The PDK used here is IHP SG13G2 with a modified .lib file: the timing, capacitance and power values were changed, while the .lef, .gds and wire RC files are unchanged. All results below are for the modified .lib, and differ from what the original PDK gives.

**config.mk**
```make
export PLATFORM = ihp-sg13g2
export DESIGN_NAME = wb_port_arbiter_flat
export DESIGN_NICKNAME = d
export VERILOG_FILES = /design/src/rtl/wb_port_arbiter_if.sv /design/src/rtl/wb_port_arbiter.sv /design/src/flat_wrapper.sv
export SDC_FILE = /design/constraint.sdc
export NUM_CORES = 1
export LEC_CHECK = 0
export ABC_CLOCK_PERIOD_IN_PS = 1120
export BUFFER_PORTS_ARGS = -buffer_cell sg13g2_buf_4
export CAP_MARGIN = 20
export CORE_MARGIN = 20
export CORE_UTILIZATION = 30
export DETAILED_ROUTE_END_ITERATION = 7
export LIB_FILES = /design/modified/sg13g2_stdcell_typ_1p20V_25C.lib
export PLACE_DENSITY = 0.49
export RECOVER_POWER = 25
export SETUP_SLACK_MARGIN = 0.3
export SYNTH_ARGS = -nofsm -noshare
export SYNTH_HDL_FRONTEND = slang
export SYNTH_SLANG_ARGS = --single-unit
```
**constraint.sdc**
```tcl
create_clock -name clk_i -period 1.12 [get_ports clk_i]
set_input_delay 0.112 -clock clk_i [delete_from_list [all_inputs] [get_ports clk_i]]
set_output_delay 0.112 -clock clk_i [all_outputs]
set_load 0.01 [all_outputs]
```
**src/rtl/wb_port_arbiter_if.sv**
```systemverilog
// Signal bundle joining the MEM/WB writeback path, the CGRA result port and the
// register-file write port around wb_port_arbiter.
interface wb_port_arbiter_if;
  logic        wb_regwrite_i;
  logic [4:0]  wb_rdaddr_i;
  logic [31:0] wb_data_i;
  logic        cgra_valid_i;
  logic [4:0]  cgra_rdaddr_i;
  logic [31:0] cgra_data_i;
  logic        cgra_ready_o;
  logic        rf_we_o;
  logic [4:0]  rf_waddr_o;
  logic [31:0] rf_wdata_o;
  logic        stall_o;
  logic [31:0] busy_regs_o;

  // Arbiter side
  modport slave (
    input  wb_regwrite_i,
    input  wb_rdaddr_i,
    input  wb_data_i,
    input  cgra_valid_i,
    input  cgra_rdaddr_i,
    input  cgra_data_i,
    output cgra_ready_o,
    output rf_we_o,
    output rf_waddr_o,
    output rf_wdata_o,
    output stall_o,
    output busy_regs_o
  );

  // Pipeline / CGRA / register-file side
  modport master (
    output wb_regwrite_i,
    output wb_rdaddr_i,
    output wb_data_i,
    output cgra_valid_i,
    output cgra_rdaddr_i,
    output cgra_data_i,
    input  cgra_ready_o,
    input  rf_we_o,
    input  rf_waddr_o,
    input  rf_wdata_o,
    input  stall_o,
    input  busy_regs_o
  );
endinterface

```
**src/rtl/wb_port_arbiter.sv**
```systemverilog
// Shares the single register-file write port between the pipeline writeback and a
// queued CGRA result stream, with a starvation guard that briefly stalls the pipeline.
module wb_port_arbiter #(
  parameter int unsigned DEPTH        = 4,
  parameter int unsigned STARVE_LIMIT = 8
) (
  input  logic             clk_i,
  input  logic             rst_i,
  wb_port_arbiter_if.slave bus
);

  localparam int unsigned AW = (DEPTH > 1) ? $clog2(DEPTH) : 1;
  localparam int unsigned CW = AW + 1;
  localparam logic [CW-1:0] DEPTH_C = CW'(DEPTH);
  localparam logic [7:0]    LIMIT_C = 8'(STARVE_LIMIT);

  typedef enum logic [1:0] {
    ST_IDLE  = 2'd0,
    ST_WAIT  = 2'd1,
    ST_FORCE = 2'd2
  } state_t;

  // One-hot register mask; x0 never reports busy.
  function automatic logic [31:0] rd_onehot(input logic [4:0] rd);
    logic [31:0] v;
    v     = 32'd0;
    v[rd] = 1'b1;
    v[0]  = 1'b0;
    return v;
  endfunction

  state_t          state_r;
  state_t          state_next_s;
  state_t          post_pop_state_s;
  logic [CW-1:0]   count_r;
  logic [AW-1:0]   wr_ptr_r;
  logic [AW-1:0]   rd_ptr_r;
  logic [7:0]      starve_r;
  logic [7:0]      starve_next_s;
  logic [7:0]      starve_inc_s;
  logic [4:0]      rd_mem_r   [DEPTH];
  logic [31:0]     data_mem_r [DEPTH];

  logic            pipe_eff_s;
  logic            ready_s;
  logic            push_s;
  logic            store_s;
  logic            pop_s;
  logic            stall_s;
  logic            rf_we_s;
  logic [4:0]      rf_waddr_s;
  logic [31:0]     rf_wdata_s;
  logic [4:0]      head_rd_s;
  logic [31:0]     head_data_s;
  logic [31:0]     busy_s;
  logic [AW-1:0]   offs_s;

  assign pipe_eff_s   = bus.wb_regwrite_i && (bus.wb_rdaddr_i != 5'd0);
  assign push_s       = bus.cgra_valid_i && ready_s;
  // Results for x0 complete the handshake but are dropped here.
  assign store_s      = push_s && (bus.cgra_rdaddr_i != 5'd0);
  assign head_rd_s    = rd_mem_r[rd_ptr_r];
  assign head_data_s  = data_mem_r[rd_ptr_r];
  assign starve_inc_s = starve_r + 8'd1;
  assign post_pop_state_s = ((count_r == CW'(1)) && !store_s) ? ST_IDLE : ST_WAIT;

  // Ready uses the pre-pop occupancy; reset presents an empty FIFO.
  always_comb begin
    ready_s = 1'b1;
    if (rst_i) begin
      ready_s = 1'b1;
    end else begin
      ready_s = (count_r < DEPTH_C);
    end
  end

  // Next-state, grant and register-file port selection.
  always_comb begin
    state_next_s  = state_r;
    starve_next_s = starve_r;
    pop_s         = 1'b0;
    stall_s       = 1'b0;
    rf_we_s       = 1'b0;
    rf_waddr_s    = bus.wb_rdaddr_i;
    rf_wdata_s    = bus.wb_data_i;
    if (rst_i) begin
      state_next_s  = ST_IDLE;
      starve_next_s = 8'd0;
      rf_we_s       = pipe_eff_s;
    end else begin
      case (state_r)
        ST_IDLE: begin
          starve_next_s = 8'd0;
          rf_we_s       = pipe_eff_s;
          if (store_s) begin
            state_next_s = ST_WAIT;
          end else begin
            state_next_s = ST_IDLE;
          end
        end
        ST_WAIT: begin
          if (pipe_eff_s) begin
            rf_we_s       = 1'b1;
            starve_next_s = starve_inc_s;
            if (starve_inc_s >= LIMIT_C) begin
              state_next_s = ST_FORCE;
            end else begin
              state_next_s = ST_WAIT;
            end
          end else begin
            pop_s         = 1'b1;
            rf_we_s       = 1'b1;
            rf_waddr_s    = head_rd_s;
            rf_wdata_s    = head_data_s;
            starve_next_s = 8'd0;
            state_next_s  = post_pop_state_s;
          end
        end
        ST_FORCE: begin
          // The frozen MEM/WB stage re-presents its write next cycle.
          stall_s       = 1'b1;
          pop_s         = 1'b1;
          rf_we_s       = 1'b1;
          rf_waddr_s    = head_rd_s;
          rf_wdata_s    = head_data_s;
          starve_next_s = 8'd0;
          state_next_s  = post_pop_state_s;
        end
        default: begin
          state_next_s  = ST_IDLE;
          starve_next_s = 8'd0;
        end
      endcase
    end
  end

  // Busy scoreboard: OR of destination masks over the occupied FIFO slots.
  always_comb begin
    busy_s = 32'd0;
    offs_s = '0;
    for (int i = 0; i < int'(DEPTH); i++) begin
      offs_s = AW'(i) - rd_ptr_r;
      if (CW'(offs_s) < count_r) begin
        busy_s = busy_s | rd_onehot(rd_mem_r[i]);
      end else begin
        busy_s = busy_s;
      end
    end
    if (rst_i) begin
      busy_s = 32'd0;
    end else begin
      busy_s[0] = 1'b0;
    end
  end

  // FSM state, FIFO pointers, occupancy and starvation counter.
  always_ff @(posedge clk_i) begin
    if (rst_i) begin
      state_r  <= ST_IDLE;
      count_r  <= '0;
      wr_ptr_r <= '0;
      rd_ptr_r <= '0;
      starve_r <= 8'd0;
    end else begin
      state_r  <= state_next_s;
      starve_r <= starve_next_s;
      if (store_s) begin
        wr_ptr_r <= wr_ptr_r + AW'(1);
      end
      if (pop_s) begin
        rd_ptr_r <= rd_ptr_r + AW'(1);
      end
      count_r <= count_r + CW'(store_s) - CW'(pop_s);
    end
  end

  // FIFO storage; contents are only meaningful within the occupied window.
  always_ff @(posedge clk_i) begin
    if (store_s && !rst_i) begin
      rd_mem_r[wr_ptr_r]   <= bus.cgra_rdaddr_i;
      data_mem_r[wr_ptr_r] <= bus.cgra_data_i;
    end
  end

  assign bus.cgra_ready_o = ready_s;
  assign bus.rf_we_o      = rf_we_s && (rf_waddr_s != 5'd0);
  assign bus.rf_waddr_o   = rf_waddr_s;
  assign bus.rf_wdata_o   = rf_wdata_s;
  assign bus.stall_o      = stall_s;
  assign bus.busy_regs_o  = busy_s;

endmodule

```
**src/flat_wrapper.sv**
```systemverilog
// flat-port wrapper written by rule: the top's interface ports become plain ports
module wb_port_arbiter_flat 
#(
  parameter int unsigned DEPTH        = 4,
  parameter int unsigned STARVE_LIMIT = 8
)
  (clk_i, rst_i, bus_wb_regwrite_i, bus_wb_rdaddr_i, bus_wb_data_i, bus_cgra_valid_i, bus_cgra_rdaddr_i, bus_cgra_data_i, bus_cgra_ready_o, bus_rf_we_o, bus_rf_waddr_o, bus_rf_wdata_o, bus_stall_o, bus_busy_regs_o);
  wb_port_arbiter_if bus_i ();
  input  logic clk_i;
  input  logic rst_i;
  input wire logic [$bits(bus_i.wb_regwrite_i)-1:0] bus_wb_regwrite_i;
  input wire logic [$bits(bus_i.wb_rdaddr_i)-1:0] bus_wb_rdaddr_i;
  input wire logic [$bits(bus_i.wb_data_i)-1:0] bus_wb_data_i;
  input wire logic [$bits(bus_i.cgra_valid_i)-1:0] bus_cgra_valid_i;
  input wire logic [$bits(bus_i.cgra_rdaddr_i)-1:0] bus_cgra_rdaddr_i;
  input wire logic [$bits(bus_i.cgra_data_i)-1:0] bus_cgra_data_i;
  output wire logic [$bits(bus_i.cgra_ready_o)-1:0] bus_cgra_ready_o;
  output wire logic [$bits(bus_i.rf_we_o)-1:0] bus_rf_we_o;
  output wire logic [$bits(bus_i.rf_waddr_o)-1:0] bus_rf_waddr_o;
  output wire logic [$bits(bus_i.rf_wdata_o)-1:0] bus_rf_wdata_o;
  output wire logic [$bits(bus_i.stall_o)-1:0] bus_stall_o;
  output wire logic [$bits(bus_i.busy_regs_o)-1:0] bus_busy_regs_o;
  assign bus_i.wb_regwrite_i = bus_wb_regwrite_i;
  assign bus_i.wb_rdaddr_i = bus_wb_rdaddr_i;
  assign bus_i.wb_data_i = bus_wb_data_i;
  assign bus_i.cgra_valid_i = bus_cgra_valid_i;
  assign bus_i.cgra_rdaddr_i = bus_cgra_rdaddr_i;
  assign bus_i.cgra_data_i = bus_cgra_data_i;
  assign bus_cgra_ready_o = bus_i.cgra_ready_o;
  assign bus_rf_we_o = bus_i.rf_we_o;
  assign bus_rf_waddr_o = bus_i.rf_waddr_o;
  assign bus_rf_wdata_o = bus_i.rf_wdata_o;
  assign bus_stall_o = bus_i.stall_o;
  assign bus_busy_regs_o = bus_i.busy_regs_o;
  wb_port_arbiter #(.DEPTH(DEPTH), .STARVE_LIMIT(STARVE_LIMIT)) u_core (.clk_i(clk_i), .rst_i(rst_i), .bus(bus_i));
endmodule
```
**ihp-sg13g2_excerpts/config.mk**
```make
# From ihp-sg13g2/config.mk (excerpt)
# The design's config.mk overrides what is set with ?=.
export DONT_USE_CELLS += \
sg13g2_lgcp_1 \
sg13g2_sighold \
sg13g2_slgcp_1 \
sg13g2_dfrbp_2
export MIN_ROUTING_LAYER    ?= Metal2
export MAX_ROUTING_LAYER    ?= Metal5
```
**ihp-sg13g2_excerpts/tech.lef**
```lef
# From ihp-sg13g2/lef/sg13g2_tech.lef (excerpt)
LAYER Metal2
  TYPE ROUTING ;
  DIRECTION VERTICAL ;
  PITCH 0.48 ;
  WIDTH 0.20 ;
END Metal2
LAYER Metal3
  TYPE ROUTING ;
  DIRECTION HORIZONTAL ;
  PITCH 0.42 ;
  WIDTH 0.20 ;
END Metal3
LAYER Metal4
  TYPE ROUTING ;
  DIRECTION VERTICAL ;
  PITCH 0.48 ;
  WIDTH 0.20 ;
END Metal4
LAYER Metal5
  TYPE ROUTING ;
  DIRECTION HORIZONTAL ;
  PITCH 0.42 ;
  WIDTH 0.20 ;
END Metal5
# From ihp-sg13g2/lef/sg13g2_stdcell.lef (excerpt)
SITE CoreSite
  CLASS CORE ;
  SIZE 0.48 BY 3.78 ;
END CoreSite
```
**ihp-sg13g2_excerpts/setRC.tcl**
```tcl
# From ihp-sg13g2/setRC.tcl (excerpt)
# kohm/um and pF/um, for estimates until the routed wires are extracted.
set_layer_rc -layer Metal2 -resistance 2.53519E-03 -capacitance 1.69121E-04
set_layer_rc -layer Metal3 -resistance 1.54329E-03 -capacitance 1.82832E-04
set_layer_rc -layer Metal4 -resistance 6.31424E-04 -capacitance 1.66454E-04
set_layer_rc -layer Metal5 -resistance 6.84051E-04 -capacitance 8.57431E-05
set_wire_rc -signal -resistance 2.07259E-03 -capacitance 1.73072E-04
set_wire_rc -clock -resistance 2.48603E-03 -capacitance 1.44812E-04
```
**ihp-sg13g2_excerpts/modified/cells.lib**
```liberty
/* modified .lib: these are not the original PDK's values */
/* Excerpt of the modified library that the flow read. Cells: for some kinds of gate, the type with
   the most instances after synthesis of the first run. Some cells of the worst setup path after
   synthesis of the first run are included. Delay tables are given for some arcs of that path, cut
   to the rows and columns near its slews and loads. Of an arc's conditions, only those that set its
   delay on the path are kept. The other tables are samples, cut to their first index points. Other
   cells, attributes and tables are omitted. */
/* /design/modified/sg13g2_stdcell_typ_1p20V_25C.lib (modified) */
library (sg13g2_stdcell_typ_1p20V_25C) {
  delay_model : table_lookup;
  capacitive_load_unit (1,pf);
  leakage_power_unit : "1pW";
  time_unit : "1ns";
  voltage_unit : "1V";
  input_threshold_pct_fall : 50;
  input_threshold_pct_rise : 50;
  nom_voltage : 1.2;
  output_threshold_pct_fall : 50;
  output_threshold_pct_rise : 50;
  slew_lower_threshold_pct_fall : 20;
  slew_lower_threshold_pct_rise : 20;
  slew_upper_threshold_pct_fall : 80;
  slew_upper_threshold_pct_rise : 80;
  power_lut_template (POWER_7x7ds1) {
    variable_1 : input_transition_time;
    variable_2 : total_output_net_capacitance;
  }
  lu_table_template (TIMING_DELAY_7x7ds1) {
    variable_1 : input_net_transition;
    variable_2 : total_output_net_capacitance;
  }
  power_lut_template (passive_POWER_7x1ds1) {
    variable_1 : input_transition_time;
  }
  cell (sg13g2_a22oi_1) {
    area : 10.8486;
    cell_leakage_power : 169.415;
    pin (Y) {
      direction : "output";
      function : "!((A1*A2)+(B1*B2))";
      timing () {
        related_pin : "B1";
        timing_sense : negative_unate;
        timing_type : combinational;
        when : "(A1 * !A2)";
        cell_fall (TIMING_DELAY_7x7ds1) {
          index_1 ("0.0186, 0.0966");
          index_2 ("0.001, 0.0234");
          values ( \
            "0.0310387, 0.104693", \
            "0.0514084, 0.134122" \
          );
        }
      }
      internal_power () {
        related_pin : "B2";
        rise_power (POWER_7x7ds1) {
          index_1 ("0.0186, 0.0966");
          index_2 ("0.001, 0.0234, 0.039");
          values ( \
            "0.00295782, 0.00323712, 0.00322364", \
            "0.00265514, 0.00297866, 0.00304772" \
          );
        }
      }
    }
    pin (A1) {
      direction : "input";
      capacitance : 0.00307257;
      rise_capacitance : 0.00304976;
      fall_capacitance : 0.00309538;
    }
    pin (A2) {
      direction : "input";
      capacitance : 0.00306473;
      rise_capacitance : 0.00311559;
      fall_capacitance : 0.00301389;
    }
    pin (B1) {
      direction : "input";
      capacitance : 0.00300749;
      rise_capacitance : 0.0031433;
      fall_capacitance : 0.00287169;
    }
    pin (B2) {
      direction : "input";
      capacitance : 0.00298524;
      rise_capacitance : 0.003048;
      fall_capacitance : 0.00292248;
    }
  }
  cell (sg13g2_and2_1) {
    area : 9.072;
    pin (X) {
      direction : "output";
      function : "(A*B)";
      timing () {
        related_pin : "B";
        timing_sense : positive_unate;
        timing_type : combinational;
        cell_rise (TIMING_DELAY_7x7ds1) {
          index_1 ("0.0186, 0.0966");
          index_2 ("0.001, 0.0234");
          values ( \
            "0.0963756, 0.190002", \
            "0.138424, 0.233123" \
          );
        }
      }
    }
    pin (A) {
      direction : "input";
      capacitance : 0.00188149;
      rise_capacitance : 0.00188283;
      fall_capacitance : 0.00188015;
    }
    pin (B) {
      direction : "input";
      capacitance : 0.00187673;
      rise_capacitance : 0.00191623;
      fall_capacitance : 0.00183723;
    }
  }
  cell (sg13g2_and3_1) {
    area : 12.7008;
    cell_leakage_power : 243.459;
    pin (X) {
      direction : "output";
      function : "(A*B*C)";
      timing () {
        related_pin : "A";
        timing_sense : positive_unate;
        timing_type : combinational;
        cell_rise (TIMING_DELAY_7x7ds1) {
          index_1 ("0.0186, 0.0966, 0.174");
          index_2 ("0.001, 0.0234");
          values ( \
            "0.122265, 0.225091", \
            "0.165512, 0.269032", \
            "0.196995, 0.302603" \
          );
        }
      }
    }
    pin (A) {
      direction : "input";
      capacitance : 0.00187643;
      rise_capacitance : 0.00187116;
      fall_capacitance : 0.00188169;
    }
    pin (B) {
      direction : "input";
      capacitance : 0.00186066;
      rise_capacitance : 0.00189183;
      fall_capacitance : 0.00182949;
    }
    pin (C) {
      direction : "input";
      capacitance : 0.00186664;
      rise_capacitance : 0.00190669;
      fall_capacitance : 0.00182658;
    }
  }
  cell (sg13g2_and4_1) {
    area : 14.5152;
    pin (X) {
      direction : "output";
      function : "(A*B*C*D)";
      timing () {
        related_pin : "D";
        timing_sense : positive_unate;
        timing_type : combinational;
        cell_rise (TIMING_DELAY_7x7ds1) {
          index_1 ("0.0186, 0.0966, 0.174");
          index_2 ("0.001, 0.0234");
          values ( \
            "0.18995, 0.30262", \
            "0.227962, 0.341153", \
            "0.25588, 0.370494" \
          );
        }
      }
    }
    pin (A) {
      direction : "input";
      capacitance : 0.00175363;
      rise_capacitance : 0.00174374;
      fall_capacitance : 0.00176352;
    }
    pin (B) {
      direction : "input";
      capacitance : 0.00184688;
      rise_capacitance : 0.00187239;
      fall_capacitance : 0.00182137;
    }
    pin (C) {
      direction : "input";
      capacitance : 0.00184348;
      rise_capacitance : 0.00187588;
      fall_capacitance : 0.00181108;
    }
    pin (D) {
      direction : "input";
      capacitance : 0.00184937;
      rise_capacitance : 0.00188875;
      fall_capacitance : 0.00180998;
    }
  }
  cell (sg13g2_buf_1) {
    area : 7.2576;
    cell_leakage_power : 168.785;
    pin (X) {
      direction : "output";
      function : "A";
    }
    pin (A) {
      direction : "input";
      capacitance : 0.00176544;
      rise_capacitance : 0.00178833;
      fall_capacitance : 0.00174256;
    }
  }
  cell (sg13g2_buf_8) {
    area : 23.5872;
    pin (X) {
      direction : "output";
      function : "A";
      timing () {
        related_pin : "A";
        timing_sense : positive_unate;
        timing_type : combinational;
        cell_rise (TIMING_DELAY_7x7ds1) {
          index_1 ("0.0186, 0.0966");
          index_2 ("0.001, 0.1872");
          values ( \
            "0.0597813, 0.137721", \
            "0.100236, 0.179434" \
          );
        }
      }
    }
    pin (A) {
      direction : "input";
      capacitance : 0.00668131;
      rise_capacitance : 0.0067929;
      fall_capacitance : 0.00656972;
    }
  }
  cell (sg13g2_dfrbpq_1) {
    area : 48.9888;
    cell_leakage_power : 740.248;
    pin (Q) {
      direction : "output";
      function : "IQ";
      timing () {
        related_pin : "CLK";
        timing_sense : non_unate;
        timing_type : rising_edge;
        cell_rise (TIMING_DELAY_7x7ds1) {
          index_1 ("0.0186, 0.0966");
          index_2 ("0.001, 0.0234, 0.039");
          values ( \
            "0.142244, 0.201616, 0.241034", \
            "0.176434, 0.236329, 0.275852" \
          );
        }
      }
    }
    pin (CLK) {
      direction : "input";
      capacitance : 0.00202187;
      rise_capacitance : 0.00216763;
      fall_capacitance : 0.00185181;
      internal_power () {
        rise_power (passive_POWER_7x1ds1) {
          index_1 ("0.0186, 0.0966");
          values ( \
            "0.00972118, 0.00938124" \
          );
        }
      }
    }
    pin (D) {
      direction : "input";
      capacitance : 0.00103632;
      rise_capacitance : 0.00102896;
      fall_capacitance : 0.0010437;
    }
    pin (RESET_B) {
      direction : "input";
      capacitance : 0.00371326;
      rise_capacitance : 0.00372051;
      fall_capacitance : 0.00370722;
    }
    ff (IQ,IQN) {
      clear : "RESET_B'";
      clocked_on : "CLK";
      next_state : "D";
    }
  }
  cell (sg13g2_inv_1) {
    area : 5.4432;
    cell_leakage_power : 102.065;
    pin (Y) {
      direction : "output";
      function : "!(A)";
      timing () {
        related_pin : "A";
        timing_sense : negative_unate;
        timing_type : combinational;
        cell_rise (TIMING_DELAY_7x7ds1) {
          index_1 ("0.0186, 0.0966, 0.174");
          index_2 ("0.001, 0.0234, 0.039");
          values ( \
            "0.0166574, 0.0687665, 0.103791", \
            "0.0322651, 0.103177, 0.139597", \
            "0.040062, 0.130434, 0.171102" \
          );
        }
      }
    }
    pin (A) {
      direction : "input";
      capacitance : 0.00220794;
      rise_capacitance : 0.00224778;
      fall_capacitance : 0.0021681;
    }
  }
  cell (sg13g2_mux2_1) {
    area : 18.144;
    cell_leakage_power : 371.972;
    pin (X) {
      direction : "output";
      function : "(!S*A0)+(S*A1)";
      timing () {
        related_pin : "A0";
        timing_sense : positive_unate;
        timing_type : combinational;
        cell_rise (TIMING_DELAY_7x7ds1) {
          index_1 ("0.0186, 0.0966");
          index_2 ("0.001, 0.0234");
          values ( \
            "0.0583219, 0.110455", \
            "0.0845385, 0.136917" \
          );
        }
      }
      internal_power () {
        related_pin : "S";
        rise_power (POWER_7x7ds1) {
          index_1 ("0.0186, 0.0966, 0.174");
          index_2 ("0.001, 0.0234, 0.039");
          values ( \
            "0.00744295, 0.00775504, 0.00777759", \
            "0.00736805, 0.00766432, 0.00771221", \
            "0.00734247, 0.00758068, 0.00763119" \
          );
        }
      }
    }
    pin (A0) {
      direction : "input";
      capacitance : 0.00191858;
      rise_capacitance : 0.00194788;
      fall_capacitance : 0.00188928;
    }
    pin (A1) {
      direction : "input";
      capacitance : 0.00199038;
      rise_capacitance : 0.00201956;
      fall_capacitance : 0.0019612;
    }
    pin (S) {
      direction : "input";
      capacitance : 0.00348471;
      rise_capacitance : 0.00351665;
      fall_capacitance : 0.00345278;
    }
  }
  cell (sg13g2_nand2b_1) {
    area : 9.072;
    cell_leakage_power : 144.052;
    pin (Y) {
      direction : "output";
      function : "!(!A_N*B)";
      timing () {
        related_pin : "A_N";
        timing_sense : positive_unate;
        timing_type : combinational;
        cell_rise (TIMING_DELAY_7x7ds1) {
          index_1 ("0.0186, 0.0966, 0.174");
          index_2 ("0.001, 0.0234");
          values ( \
            "0.0692796, 0.156359", \
            "0.113637, 0.201475", \
            "0.141612, 0.230254" \
          );
        }
      }
    }
    pin (A_N) {
      direction : "input";
      capacitance : 0.00152468;
      rise_capacitance : 0.00154503;
      fall_capacitance : 0.00150434;
    }
    pin (B) {
      direction : "input";
      capacitance : 0.00205725;
      rise_capacitance : 0.00213772;
      fall_capacitance : 0.00197679;
    }
  }
  cell (sg13g2_nor2_1) {
    area : 7.2576;
    cell_leakage_power : 154.238;
    pin (Y) {
      direction : "output";
      function : "!(A+B)";
      timing () {
        related_pin : "A";
        timing_sense : negative_unate;
        timing_type : combinational;
        cell_rise (TIMING_DELAY_7x7ds1) {
          index_1 ("0.0186, 0.0966, 0.174");
          index_2 ("0.001, 0.0234, 0.039");
          values ( \
            "0.0327194, 0.134875, 0.204903", \
            "0.0511763, 0.159151, 0.229414", \
            "0.061205, 0.180333, 0.251492" \
          );
        }
      }
    }
    pin (A) {
      direction : "input";
      capacitance : 0.00307109;
      rise_capacitance : 0.0030423;
      fall_capacitance : 0.00309987;
    }
    pin (B) {
      direction : "input";
      capacitance : 0.00294825;
      rise_capacitance : 0.0030227;
      fall_capacitance : 0.00287379;
    }
  }
  cell (sg13g2_o21ai_1) {
    area : 9.072;
    cell_leakage_power : 226.686;
    pin (Y) {
      direction : "output";
      function : "!((A1+A2)*B1)";
      timing () {
        related_pin : "A1";
        timing_sense : negative_unate;
        timing_type : combinational;
        cell_rise (TIMING_DELAY_7x7ds1) {
          index_1 ("0.0186, 0.0966");
          index_2 ("0.001, 0.0234");
          values ( \
            "0.0735256, 0.24599", \
            "0.104883, 0.281635" \
          );
        }
      }
    }
    pin (A1) {
      direction : "input";
      capacitance : 0.00232637;
      rise_capacitance : 0.00239028;
      fall_capacitance : 0.00226245;
    }
    pin (A2) {
      direction : "input";
      capacitance : 0.00230501;
      rise_capacitance : 0.002434;
      fall_capacitance : 0.00217603;
    }
    pin (B1) {
      direction : "input";
      capacitance : 0.00221464;
      rise_capacitance : 0.00227674;
      fall_capacitance : 0.00215255;
    }
  }
  cell (sg13g2_or4_1) {
    area : 14.5152;
    cell_leakage_power : 233.325;
    pin (X) {
      direction : "output";
      function : "(A+B+C+D)";
      timing () {
        related_pin : "A";
        timing_sense : positive_unate;
        timing_type : combinational;
        cell_rise (TIMING_DELAY_7x7ds1) {
          index_1 ("0.0186, 0.0966");
          index_2 ("0.001, 0.0234, 0.039");
          values ( \
            "0.0763315, 0.155026, 0.204955", \
            "0.125012, 0.203533, 0.253479" \
          );
        }
      }
    }
    pin (A) {
      direction : "input";
      capacitance : 0.00245846;
      rise_capacitance : 0.00247097;
      fall_capacitance : 0.00244595;
    }
    pin (B) {
      direction : "input";
      capacitance : 0.00237229;
      rise_capacitance : 0.00240564;
      fall_capacitance : 0.00233896;
    }
    pin (C) {
      direction : "input";
      capacitance : 0.00234117;
      rise_capacitance : 0.0023896;
      fall_capacitance : 0.00229275;
    }
    pin (D) {
      direction : "input";
      capacitance : 0.00226318;
      rise_capacitance : 0.00236224;
      fall_capacitance : 0.00216411;
    }
  }
  cell (sg13g2_tiehi) {
    area : 7.2576;
    cell_leakage_power : 109.745;
    pin (L_HI) {
      direction : "output";
      function : "1";
    }
  }
  cell (sg13g2_xnor2_1) {
    area : 14.5152;
    cell_leakage_power : 409.011;
    pin (Y) {
      direction : "output";
      function : "!(A^B)";
      timing () {
        related_pin : "A";
        timing_sense : non_unate;
        timing_type : combinational;
        cell_rise (TIMING_DELAY_7x7ds1) {
          index_1 ("0.0186, 0.0966");
          index_2 ("0.001, 0.0234, 0.039");
          values ( \
            "0.0565719, 0.193872, 0.287401", \
            "0.0852153, 0.227326, 0.321234" \
          );
        }
      }
    }
    pin (A) {
      direction : "input";
      capacitance : 0.00522826;
      rise_capacitance : 0.00525913;
      fall_capacitance : 0.0051974;
    }
    pin (B) {
      direction : "input";
      capacitance : 0.00473213;
      rise_capacitance : 0.00475194;
      fall_capacitance : 0.00471232;
    }
  }
}
```
The following results are with the modified .lib, not the original.
# The excerpt's cells in the synthesized netlist of the first run
# synth_cells_by_type
cell,n,area_um2
mux2_1,186,3374.8
dfrbpq_1,167,8181.1
nor2_1,73,529.8
a22oi_1,65,705.2
buf_1,49,355.6
nand2b_1,18,163.3
inv_1,13,70.8
xnor2_1,11,159.7
o21ai_1,8,72.6
and3_1,3,38.1
buf_8,2,47.2
and4_1,2,29.0
and2_1,2,18.1
or4_1,1,14.5
tiehi,1,7.3
other types (18),219,3233.3
all cells,820,17000.3

# Slew, load and delay along the worst setup path after synthesis of the first run
# Ideal clock, no wire load.
# synth_launch
path_kind,flip-flop to flip-flop
launch_clock_arrival_ns,0.0000
# synth_arcs
cell,arc,edges,input_slew_ns,fanout,load_pF,cell_delay_ns
dfrbpq_1,CLK->Q,rise->rise,0.0000,4,0.0122,0.1636
and3_1,A->X,rise->rise,0.0546,1,0.0068,0.1689
buf_8,A->X,rise->rise,0.0640,5,0.0138,0.0888
and4_1,D->X,rise->rise,0.0243,2,0.0067,0.2212
and2_1,B->X,rise->rise,0.0724,1,0.0021,0.1299
buf_2,A->X,rise->rise,0.0328,3,0.0108,0.0834
a22oi_1,B1->Y,rise->fall,0.0369,1,0.0023,0.0401
o21ai_1,A1->Y,fall->rise,0.0465,1,0.0010,0.0850
# synth_capture
arrival_ns,0.9808
required_ns,1.0030
setup_slack_ns,0.0221

The following results are with the modified .lib, not the original.
==> results of run 1 <==
## worst reg2reg max path: stages, from the launching register on
cell and delay [ns]:
dfrbpq_2 0.19, buf_8 0.08, xor2_1 0.14, buf_2 0.12
buf_2 0.08, nand2_2 0.08, buf_8 0.10, buf_8 0.08
buf_16 0.07, a22oi_1 0.05, mux2_1 0.12
## cells by family after synthesis
kind of cell / Yosys count / share of synthesized area [%]
and+or+nand+nor: 186 / 9.42
DFF: 167 / 48.1
buffers and inverters: 104 / 5.30
other: 2 / 0.0854
muxes: 223 / 28.1
xor gates and xnor gates: 15 / 1.28
AOI/OAI and AO/OA: 123 / 7.64
## area by class of cell
type	instances	area, um2	area share, %
clock buffer	50	1510	5.73
clock inverter	6	32.7	0.124
multi-input combinational	547	8190	31.0
tie	168	1220	4.61
inverter	13	85.3	0.323
timing repair buffer	422	7190	27.2
sequential	167	8200	31.0
## cell usage after synthesis
cell      number  area, um2
a221oi_1       4       58.1
xnor2_1       11        160
and4_1         2       29.0
nand2_2        1       10.9
nor3_1        35        318
nand2b_1      18        163
tielo          1       7.26
nand4_1        1       10.9
nand2_1       15        109
nor2b_1        4       36.3
a21o_1         5       63.5
buf_1         49        356
xor2_1         4       58.1
tiehi          1       7.26
buf_8          2       47.2
nor2_1        73        530
and2_1         2       18.1
dfrbpq_1     167       8180
inv_1         13       70.8
mux4_1        37       1410
or4_1          1       14.5
and3_1         3       38.1
nand3_1        7       63.5
a21oi_2        5       72.6
a22oi_1       65        705
nor4_1        22        240
o21ai_1        8       72.6
buf_2         28        254
a21oi_1       36        327
nand3b_1       1       12.7
or2_1          1       9.07
buf_4         12        174
mux2_1       186       3370
## how the worst min path moves through the flow
stage / cells past startpoint / end
after floorplan: 1 / u_core.data_mem_r[0][10]
after global placement: 1 / u_core.starve_r[0]
after detailed placement: 1 / u_core.starve_r[0]
after CTS: 3 / u_core.rd_mem_r[0][4]
after global routing: 3 / u_core.rd_mem_r[0][4]
final: 3 / u_core.rd_mem_r[0][4]
## through the flow
step	std cells	hold WS, ns	power (W)
floorplan	986	0.214	0.0130
global placement	1235	0.229	0.0144
detailed placement	1235	0.234	0.0144
CTS	1360	0.0232	0.0221
global route	1373	0.0271	0.0232
finish	1373	0.0443	0.0222
## where the power goes
group / switching [W] / internal [W]
registers: 0.000702 / 0.00942
logic: 0.00196 / 0.00338
clock network: 0.00159 / 0.00509
total: 0.00425 / 0.0179
## layer usage
layer	wire length, um	vias up	global-route usage, %
Metal2	20100	3412	15.5
Metal4	667	0	0.0613
Metal5	0	-	0
Metal1	-	4128	-
Metal3	18400	95	11.6
## sequential cells by signal, summed over array words and instances, names as in the netlist, named ones only
name / cells
u_core.data_mem_r: 128
u_core.starve_r: 8
u_core.count_r: 3
u_core.rd_mem_r: 20
u_core.wr_ptr_r: 2
u_core.state_r: 2
u_core.rd_ptr_r: 2
## repair_timing
item,4_1_cts,5_1_grt
hold endpoints to repair,128,0
resized for setup,243,62
endpoints found under the setup margin,237,238
pin swaps,23,37
hold buffers,32,0
setup buffers,37,13
==> impl_metrics.json, run 1 <==
{
  "worstMarginPinSlew_ns": 0.269,
  "synth_seq_cells": 167,
  "die_h_um": 278,
  "cts_tree": "built",
  "num_vias": 7635,
  "clk_pin_slew_ns": 0.03,
  "setup_viol": 155,
  "cp_slowest_stage_delay_ns": 0.21,
  "worst_slack_ns": -0.418,
  "drive_above_1_share_pct": 28.3,
  "p_per_area_nw_per_um2": 838,
  "critPathKind": "register to output port",
  "cts_num_sinks": 167,
  "routed_via_density": 5.56,
  "syn_area_per_cell_um2": 20.7,
  "dr.pass1.iters": 4,
  "fin_util_pct": 47.5,
  "startpoint": "u_core.state_r[0]",
  "tns_ns": -24.47,
  "fp.dieArea_um2": 77300,
  "worst-r2r-cell-count": 10,
  "fill_cells": 3146,
  "syn_area_um2": 17000,
  "finalWirelength_um": 39100,
  "crit_path_start_kind": "register",
  "syn_to_final_growth_pct": 55.4,
  "layout_common_cells": "mux2_1, tiehi, dfrbpq_1",
  "fin_crit_ns": 1.54,
  "yosys_warnings": 1,
  "synthCells": 820,
  "worstHoldPathType": "primary input to register",
  "cp_slowest_cell": "and4_1",
  "path_cells": "buf_8 -> xor2_1 -> nand3_1 -> and4_1 -> a221oi_1 -> buf_4",
  "yosys.cell_types.count": 33,
  "arrival_ns": 1.43,
  "worst-path-buf-inv": 2,
  "critPathTopFamily": "simple AND/OR/NAND/NOR gates",
  "drv_fanout": 1,
  "reg2reg_to": "u_core.count_r[2]",
  "wire_per_inst_um": 28.5,
  "gp_congestion": 0.525,
  "portBuffers": 148,
  "coreArea_um2": 55700,
  "grt_pass1_vias": 8373,
  "antennaDiodeCount": 0,
  "p_leak_nw": 3780,
  "path_max_fanout": 4,
  "rr_startpoint": "u_core.state_r[0]",
  "cts_buffers": 49,
  "hold_viol_final": 0,
  "clock.fmax_mhz": 650,
  "rsz0062_at_grt": "true",
  "r2r_setup_slack_ns": -0.10,
  "status": "finished, violations left",
  "num_io_pins": 150,
  "drt-initial-drc-count": 260,
  "clockRootBuffer": "buf_8",
  "place_ws_ns": -0.179,
  "critPathRequiredTime_ns": 1.01,
  "yosysSeqAreaShare_pct": 48.1,
  "post-route-period-util_pct": 137,
  "ant_nets": 0,
  "grt.overflow.total": 0,
  "drc_errors": 0,
  "final_common_cell": "mux2_1",
  "antenna_found_initial": 0,
  "grt_util_all_layers_pct": 6.68,
  "num_rows": 62,
  "postLayoutCellArea_um2": 26400,
  "worstSkewPairLatency_ns": 0.36,
  "dpl_cell_area_um2": 21200,
  "crit_path_end_kind": "output port",
  "max-vdd-ir-drop_mv": 5.81,
  "taps": 0,
  "clk_path_buf_depth": 3,
  "hp-start": "bus_cgra_rdaddr_i[4]",
  "violations": "max-fanout violations, negative setup slack",
  "max_cap_violations": 0,
  "slew_headroom_pct": 89.3,
  "path_depth": 6,
  "hpwl_um": 30600,
  "report.final.slew_viol_count": 0,
  "fp.dieW_um": 278,
  "cts_max_level": 5,
  "grt_pass1_wl_um": 59600,
  "skew_ns": 0.00323,
  "grt_max_degree": 17,
  "crit_end": "bus_rf_we_o",
  "start_util_pct": 30.5,
  "nNetsFinal": 1446
}
Power figures use the tool's default switching activity.
==> run 2: changes to the inputs <==
--- a/config.mk
+++ b/config.mk
@@ -11,6 +11,8 @@
 export CORE_MARGIN = 20
 export CORE_UTILIZATION = 30
 export DETAILED_ROUTE_END_ITERATION = 7
+export GPL_ROUTABILITY_DRIVEN = 0
+export HOLD_SLACK_MARGIN = 0.05
 export LIB_FILES = /design/modified/sg13g2_stdcell_typ_1p20V_25C.lib
 export PLACE_DENSITY = 0.49
 export RECOVER_POWER = 25
The following results are with the modified .lib, not the original.
==> impl_metrics.json, run 2 (synthesis gave the netlist of run 1 again) <==
{
  "grt_util_all_layers_pct": 6.70,
  "regMostFlops": "u_core.data_mem_r",
  "metal2_length_um": 20100,
  "arrival_ns": 1.43,
  "worstHoldPathType": "primary input to register",
  "drc_errors": 0,
  "wl_metal3_um": 18400,
  "reg.largest.list": "u_core.data_mem_r (128), u_core.rd_mem_r (20), u_core.starve_r (8)",
  "whs_ns": 0.0673,
  "p_comb_share_pct": 24.1,
  "clock.fmax_mhz": 649,
  "worstMarginPinSlew_ns": 0.266,
  "clockPowerShare_pct": 30.2,
  "grt_max_degree": 17,
  "status": "finished, violations left",
  "critPathKind": "register to output port",
  "clockRootBuffer": "buf_8",
  "portBuffers": 148,
  "path_cells": "buf_8 -> xor2_1 -> nand3_1 -> and4_1 -> a221oi_1 -> buf_4",
  "hpwl_um": 30600,
  "rsz0062_at_grt": "true",
  "place_ws_ns": -0.179,
  "wl_metal4_um": 786,
  "nNetsFinal": 1450,
  "drv_fanout": 1,
  "p_per_area_nw_per_um2": 837,
  "post-route-period-util_pct": 138,
  "max_cap_violations": 0,
  "drive_above_1_share_pct": 28.2,
  "power_frac_seq_pct": 45.7,
  "routed_via_density": 5.55,
  "start_util_pct": 30.5,
  "cts_max_level": 5,
  "worst_slack_ns": -0.422,
  "path_max_fanout": 4,
  "violations": "max-fanout violations, negative setup slack",
  "worstSkewPairLatency_ns": 0.36,
  "slew_headroom_pct": 89.4,
  "fin_util_pct": 47.6,
  "internal-power_w": 0.0179,
  "sw_frac_of_total_pct": 19.2,
  "report.final.slew_viol_count": 0,
  "cp_slowest_cell": "and4_1",
  "grt.overflow.total": 0,
  "die_h_um": 278,
  "hold_viol_final": 0,
  "clk_path_buf_depth": 3,
  "taps": 0,
  "ant_nets": 0,
  "crit_path_start_kind": "register",
  "crit_path_end_kind": "output port",
  "worst-path-buf-inv": 2,
  "finalWirelength_um": 39300,
  "grt_pass1_wl_um": 59800,
  "fp.dieW_um": 278,
  "clk_pin_slew_ns": 0.03,
  "max-vdd-ir-drop_mv": 5.81,
  "setup_viol": 164,
  "largest_reg_flops": 128,
  "antennaDiodeCount": 0,
  "num_rows": 62,
  "grt_pass1_vias": 8395,
  "num_vias": 7647,
  "final_common_cell": "mux2_1",
  "layout_common_cells": "mux2_1, tiehi, dfrbpq_1",
  "critPathTopFamily": "simple AND/OR/NAND/NOR gates",
  "cp_slowest_stage_delay_ns": 0.21,
  "fp.dieArea_um2": 77300,
  "coreArea_um2": 55700,
  "drt-initial-drc-count": 278,
  "antenna_found_initial": 0,
  "power.switching_w": 0.00425,
  "dr.pass1.iters": 4,
  "p_leak_nw": 3770,
  "fill_cells": 3142,
  "wire_per_inst_um": 28.5,
  "cts_hold_buf": 36,
  "critPathRequiredTime_ns": 1.01,
  "cts_num_sinks": 167,
  "syn_to_final_growth_pct": 55.8,
  "cts_tree": "built",
  "skew_ns": 0.00330,
  "num_io_pins": 150,
  "fin_crit_ns": 1.54,
  "cts_buffers": 49
}
[run 2: layer usage]
metal,part of all wire [%],vias up,track usage [%]
Metal2,51,3402,15.5
Metal3,47,108,11.6
Metal5,0,-,0
Metal4,2.0,0,0.0613
Metal1,-,4137,-
[run 2: path summary, 6_finish.rpt]
check                                              from                       to  slack, ns  cells past startpoint
worst min-delay path               bus_cgra_rdaddr_i[2]    u_core.rd_mem_r[0][2]       0.07                      3
worst min register to register  u_core.data_mem_r[0][4]  u_core.data_mem_r[0][4]       0.26                      1
worst max register to register        u_core.state_r[0]        u_core.count_r[2]      -0.10                     10
worst max-delay path                  u_core.state_r[0]              bus_rf_we_o      -0.42                      6
[run 2: worst reg2reg max path: stages (launching register included)]
cell and delay [ns]:
dfrbpq_2 0.19, buf_8 0.08, xor2_1 0.14, buf_2 0.12, buf_2 0.08, nand2_2 0.08
buf_8 0.10, buf_8 0.08, buf_16 0.07, a22oi_1 0.05, mux2_1 0.12
[run 2: power by group through the flow]
stage / Combinational (W) / Clock [W] / Sequential [W]
global route: 0.00580 / 0.00707 / 0.0103
global placement: 0.00420 / 0 / 0.0102
detailed placement: 0.00422 / 0 / 0.0102
finish: 0.00535 / 0.00669 / 0.0101
floorplan: 0.00324 / 0 / 0.00974
CTS: 0.00519 / 0.00680 / 0.0102
[run 2: final cells by class]
| cell class | instances | area, um2 | share of cell area (%) |
|---|---|---|---|
| sequential | 167 | 8200 | 30.9 |
| inverter | 13 | 85.3 | 0.322 |
| clock buffer | 50 | 1510 | 5.71 |
| clock inverter | 6 | 32.7 | 0.123 |
| timing repair buffer | 426 | 7250 | 27.4 |
| tie | 168 | 1220 | 4.60 |
| multi-input combinational | 547 | 8190 | 30.9 |
[run 2: timing repair]
action                                  4_1_cts  5_1_grt
endpoints found under the setup margin      237      238
setup buffers                                37       13
pin swaps                                    23       37
hold endpoints to repair                    143        1
resized for setup                           243       62
[run 2: per-stage QoR]
| step | power (W) | setup TNS (ns) | area (um2) | std cells |
|---|---|---|---|---|
| 2_1_floorplan | 0.0130 | 0 | 19200 | 986 |
| 3_3_place_gp | 0.0144 | -16.00 | 21200 | 1235 |
| 3_5_place_dp | 0.0144 | -18.45 | 21200 | 1235 |
| 4_1_cts | 0.0222 | -21.84 | 25800 | 1364 |
| 5_1_grt | 0.0232 | -44.88 | 26500 | 1377 |
| 6_report | 0.0222 | -24.75 | 26500 | 1377 |
==> run 3: changes to the inputs <==
--- a/config.mk
+++ b/config.mk
@@ -17,6 +17,7 @@
 export PLACE_DENSITY = 0.49
 export RECOVER_POWER = 25
 export SETUP_SLACK_MARGIN = 0.3
+export SKIP_LAST_GASP = 1
 export SYNTH_ARGS = -nofsm -noshare
 export SYNTH_HDL_FRONTEND = slang
 export SYNTH_SLANG_ARGS = --single-unit
The following results are with the modified .lib, not the original.
==> impl_metrics.json, run 3 (synthesis gave the netlist of run 1 again) <==
{
  "coreArea_um2": 55700,
  "dr.pass1.iters": 4,
  "finalNonFillerCells": 1377,
  "critPathRequiredTime_ns": 1.01,
  "worstHoldPathType": "primary input to register",
  "drt-initial-drc-count": 248,
  "finalWirelength_um": 39200,
  "worst-path-buf-inv": 2,
  "p_leak_nw": 3790,
  "worst_slack_ns": -0.419,
  "p_per_area_nw_per_um2": 843,
  "critPathTopFamily": "simple AND/OR/NAND/NOR gates",
  "slew_headroom_pct": 89.6,
  "wl_metal4_um": 597,
  "drive_above_1_share_pct": 27.5,
  "cts_tree": "built",
  "fp.dieW_um": 278,
  "cp_slowest_cell": "and4_1",
  "reg.largest.list": "u_core.data_mem_r (128), u_core.rd_mem_r (20), u_core.starve_r (8)",
  "antenna_found_initial": 0,
  "grt_pass1_wl_um": 59700,
  "cts_buffers": 49,
  "wire_per_inst_um": 28.4,
  "arrival_ns": 1.43,
  "largest_reg_flops": 128,
  "critPathKind": "register to output port",
  "cts_hold_buf": 36,
  "worstMarginPinSlew_ns": 0.262,
  "routed_via_density": 5.55,
  "status": "finished, violations left",
  "syn_to_final_growth_pct": 54.7,
  "grt.overflow.total": 0,
  "skew_ns": 0.00333,
  "nNetsFinal": 1450,
  "taps": 0,
  "rsz0062_at_grt": "true",
  "cts_max_level": 5,
  "num_vias": 7642,
  "clk_pin_slew_ns": 0.03,
  "fp.dieArea_um2": 77300,
  "fin_crit_ns": 1.54,
  "tns_ns": -24.48,
  "cts_num_sinks": 167,
  "path_max_fanout": 4,
  "portBuffers": 148,
  "crit_path_end_kind": "output port",
  "cp_slowest_stage_delay_ns": 0.21,
  "path_cells": "buf_8 -> xor2_1 -> nand3_1 -> and4_1 -> a221oi_1 -> buf_4",
  "grt_max_degree": 17,
  "layout_common_cells": "mux2_1, tiehi, dfrbpq_1",
  "post-route-period-util_pct": 137,
  "clockRootBuffer": "buf_8",
  "hold_viol_final": 0,
  "start_util_pct": 30.5,
  "metal2_length_um": 20200,
  "clock.fmax_mhz": 650,
  "num_rows": 62,
  "num_io_pins": 150,
  "final_common_cell": "mux2_1",
  "drv_fanout": 1,
  "antennaDiodeCount": 0,
  "max-vdd-ir-drop_mv": 5.90,
  "fill_cells": 3157,
  "report.final.slew_viol_count": 0,
  "grt_pass1_vias": 8369,
  "wl_metal3_um": 18400,
  "setup_viol": 152,
  "regMostFlops": "u_core.data_mem_r",
  "grt_util_all_layers_pct": 6.69,
  "dp_cells": 1235,
  "violations": "max-fanout violations, negative setup slack",
  "worstSkewPairLatency_ns": 0.36,
  "clk_path_buf_depth": 3,
  "drc_errors": 0,
  "hpwl_um": 30600,
  "crit_path_start_kind": "register",
  "max_cap_violations": 0,
  "die_h_um": 278,
  "ant_nets": 0
}
run 3: power by group:
part | switching (W) | internal, W | total [W]
clock network | 0.00160 | 0.00509 | 0.00669
registers | 0.000703 | 0.00942 | 0.0101
logic | 0.00195 | 0.00340 | 0.00535
total | 0.00426 | 0.0179 | 0.0222
run 3: path summary, 6_finish.rpt:
check / startpoint / to / slack, ns / depth (start not counted)
setup / recovery: u_core.state_r[0] / bus_rf_we_o / -0.42 / 6
hold / removal: bus_cgra_rdaddr_i[2] / u_core.rd_mem_r[0][2] / 0.07 / 3
setup reg to reg: u_core.state_r[0] / u_core.count_r[2] / -0.11 / 10
hold reg to reg: u_core.data_mem_r[0][8] / u_core.data_mem_r[0][8] / 0.26 / 1
run 3: repair_timing:
| item | 4_1_cts | 5_1_grt |
|---|---|---|
| setup buffers | 37 | 13 |
| endpoints found under the hold margin | 143 | 1 |
| gates resized for setup | 229 | 59 |
| endpoints found under the setup margin | 237 | 238 |
| pin swaps | 22 | 32 |
run 3: area by class of cell:
class | instances | area [um2] | area share [%]
inverter | 13 | 85.3 | 0.324
sequential | 167 | 8200 | 31.2
multi-input combinational | 547 | 8150 | 31.0
timing repair buffer | 426 | 7110 | 27.0
clock inverter | 6 | 32.7 | 0.124
clock buffer | 50 | 1510 | 5.75
tie | 168 | 1220 | 4.63
run 3: per-stage QoR:
step	util (%)	power, W	hold slack [ns]	cell area (um2)	worst slack (ns)
2_1_floorplan	-	0.0130	0.214	19200	0.0779
6_report	47.2	0.0222	0.0672	26300	-0.419
3_3_place_gp	38.2	0.0144	0.229	21200	-0.151
4_1_cts	46.1	0.0221	0.0348	25700	-0.434
5_1_grt	47.2	0.0232	0.0391	26300	-0.549
3_5_place_dp	38.2	0.0144	0.234	21200	-0.179
run 3: metal layers:
| metal | global-route usage, % | share of wire, % | vias up |
|---|---|---|---|
| Metal1 | - | - | 4137 |
| Metal2 | 15.5 | 52 | 3406 |
| Metal3 | 11.5 | 47 | 99 |
| Metal4 | 0.0613 | 1.5 | 0 |
| Metal5 | 0 | 0 | - |
run 3: worst min-delay path, stage by stage:
cell and delay (ns):
buf_4 0.06, buf_1 0.12, mux2_1 0.10
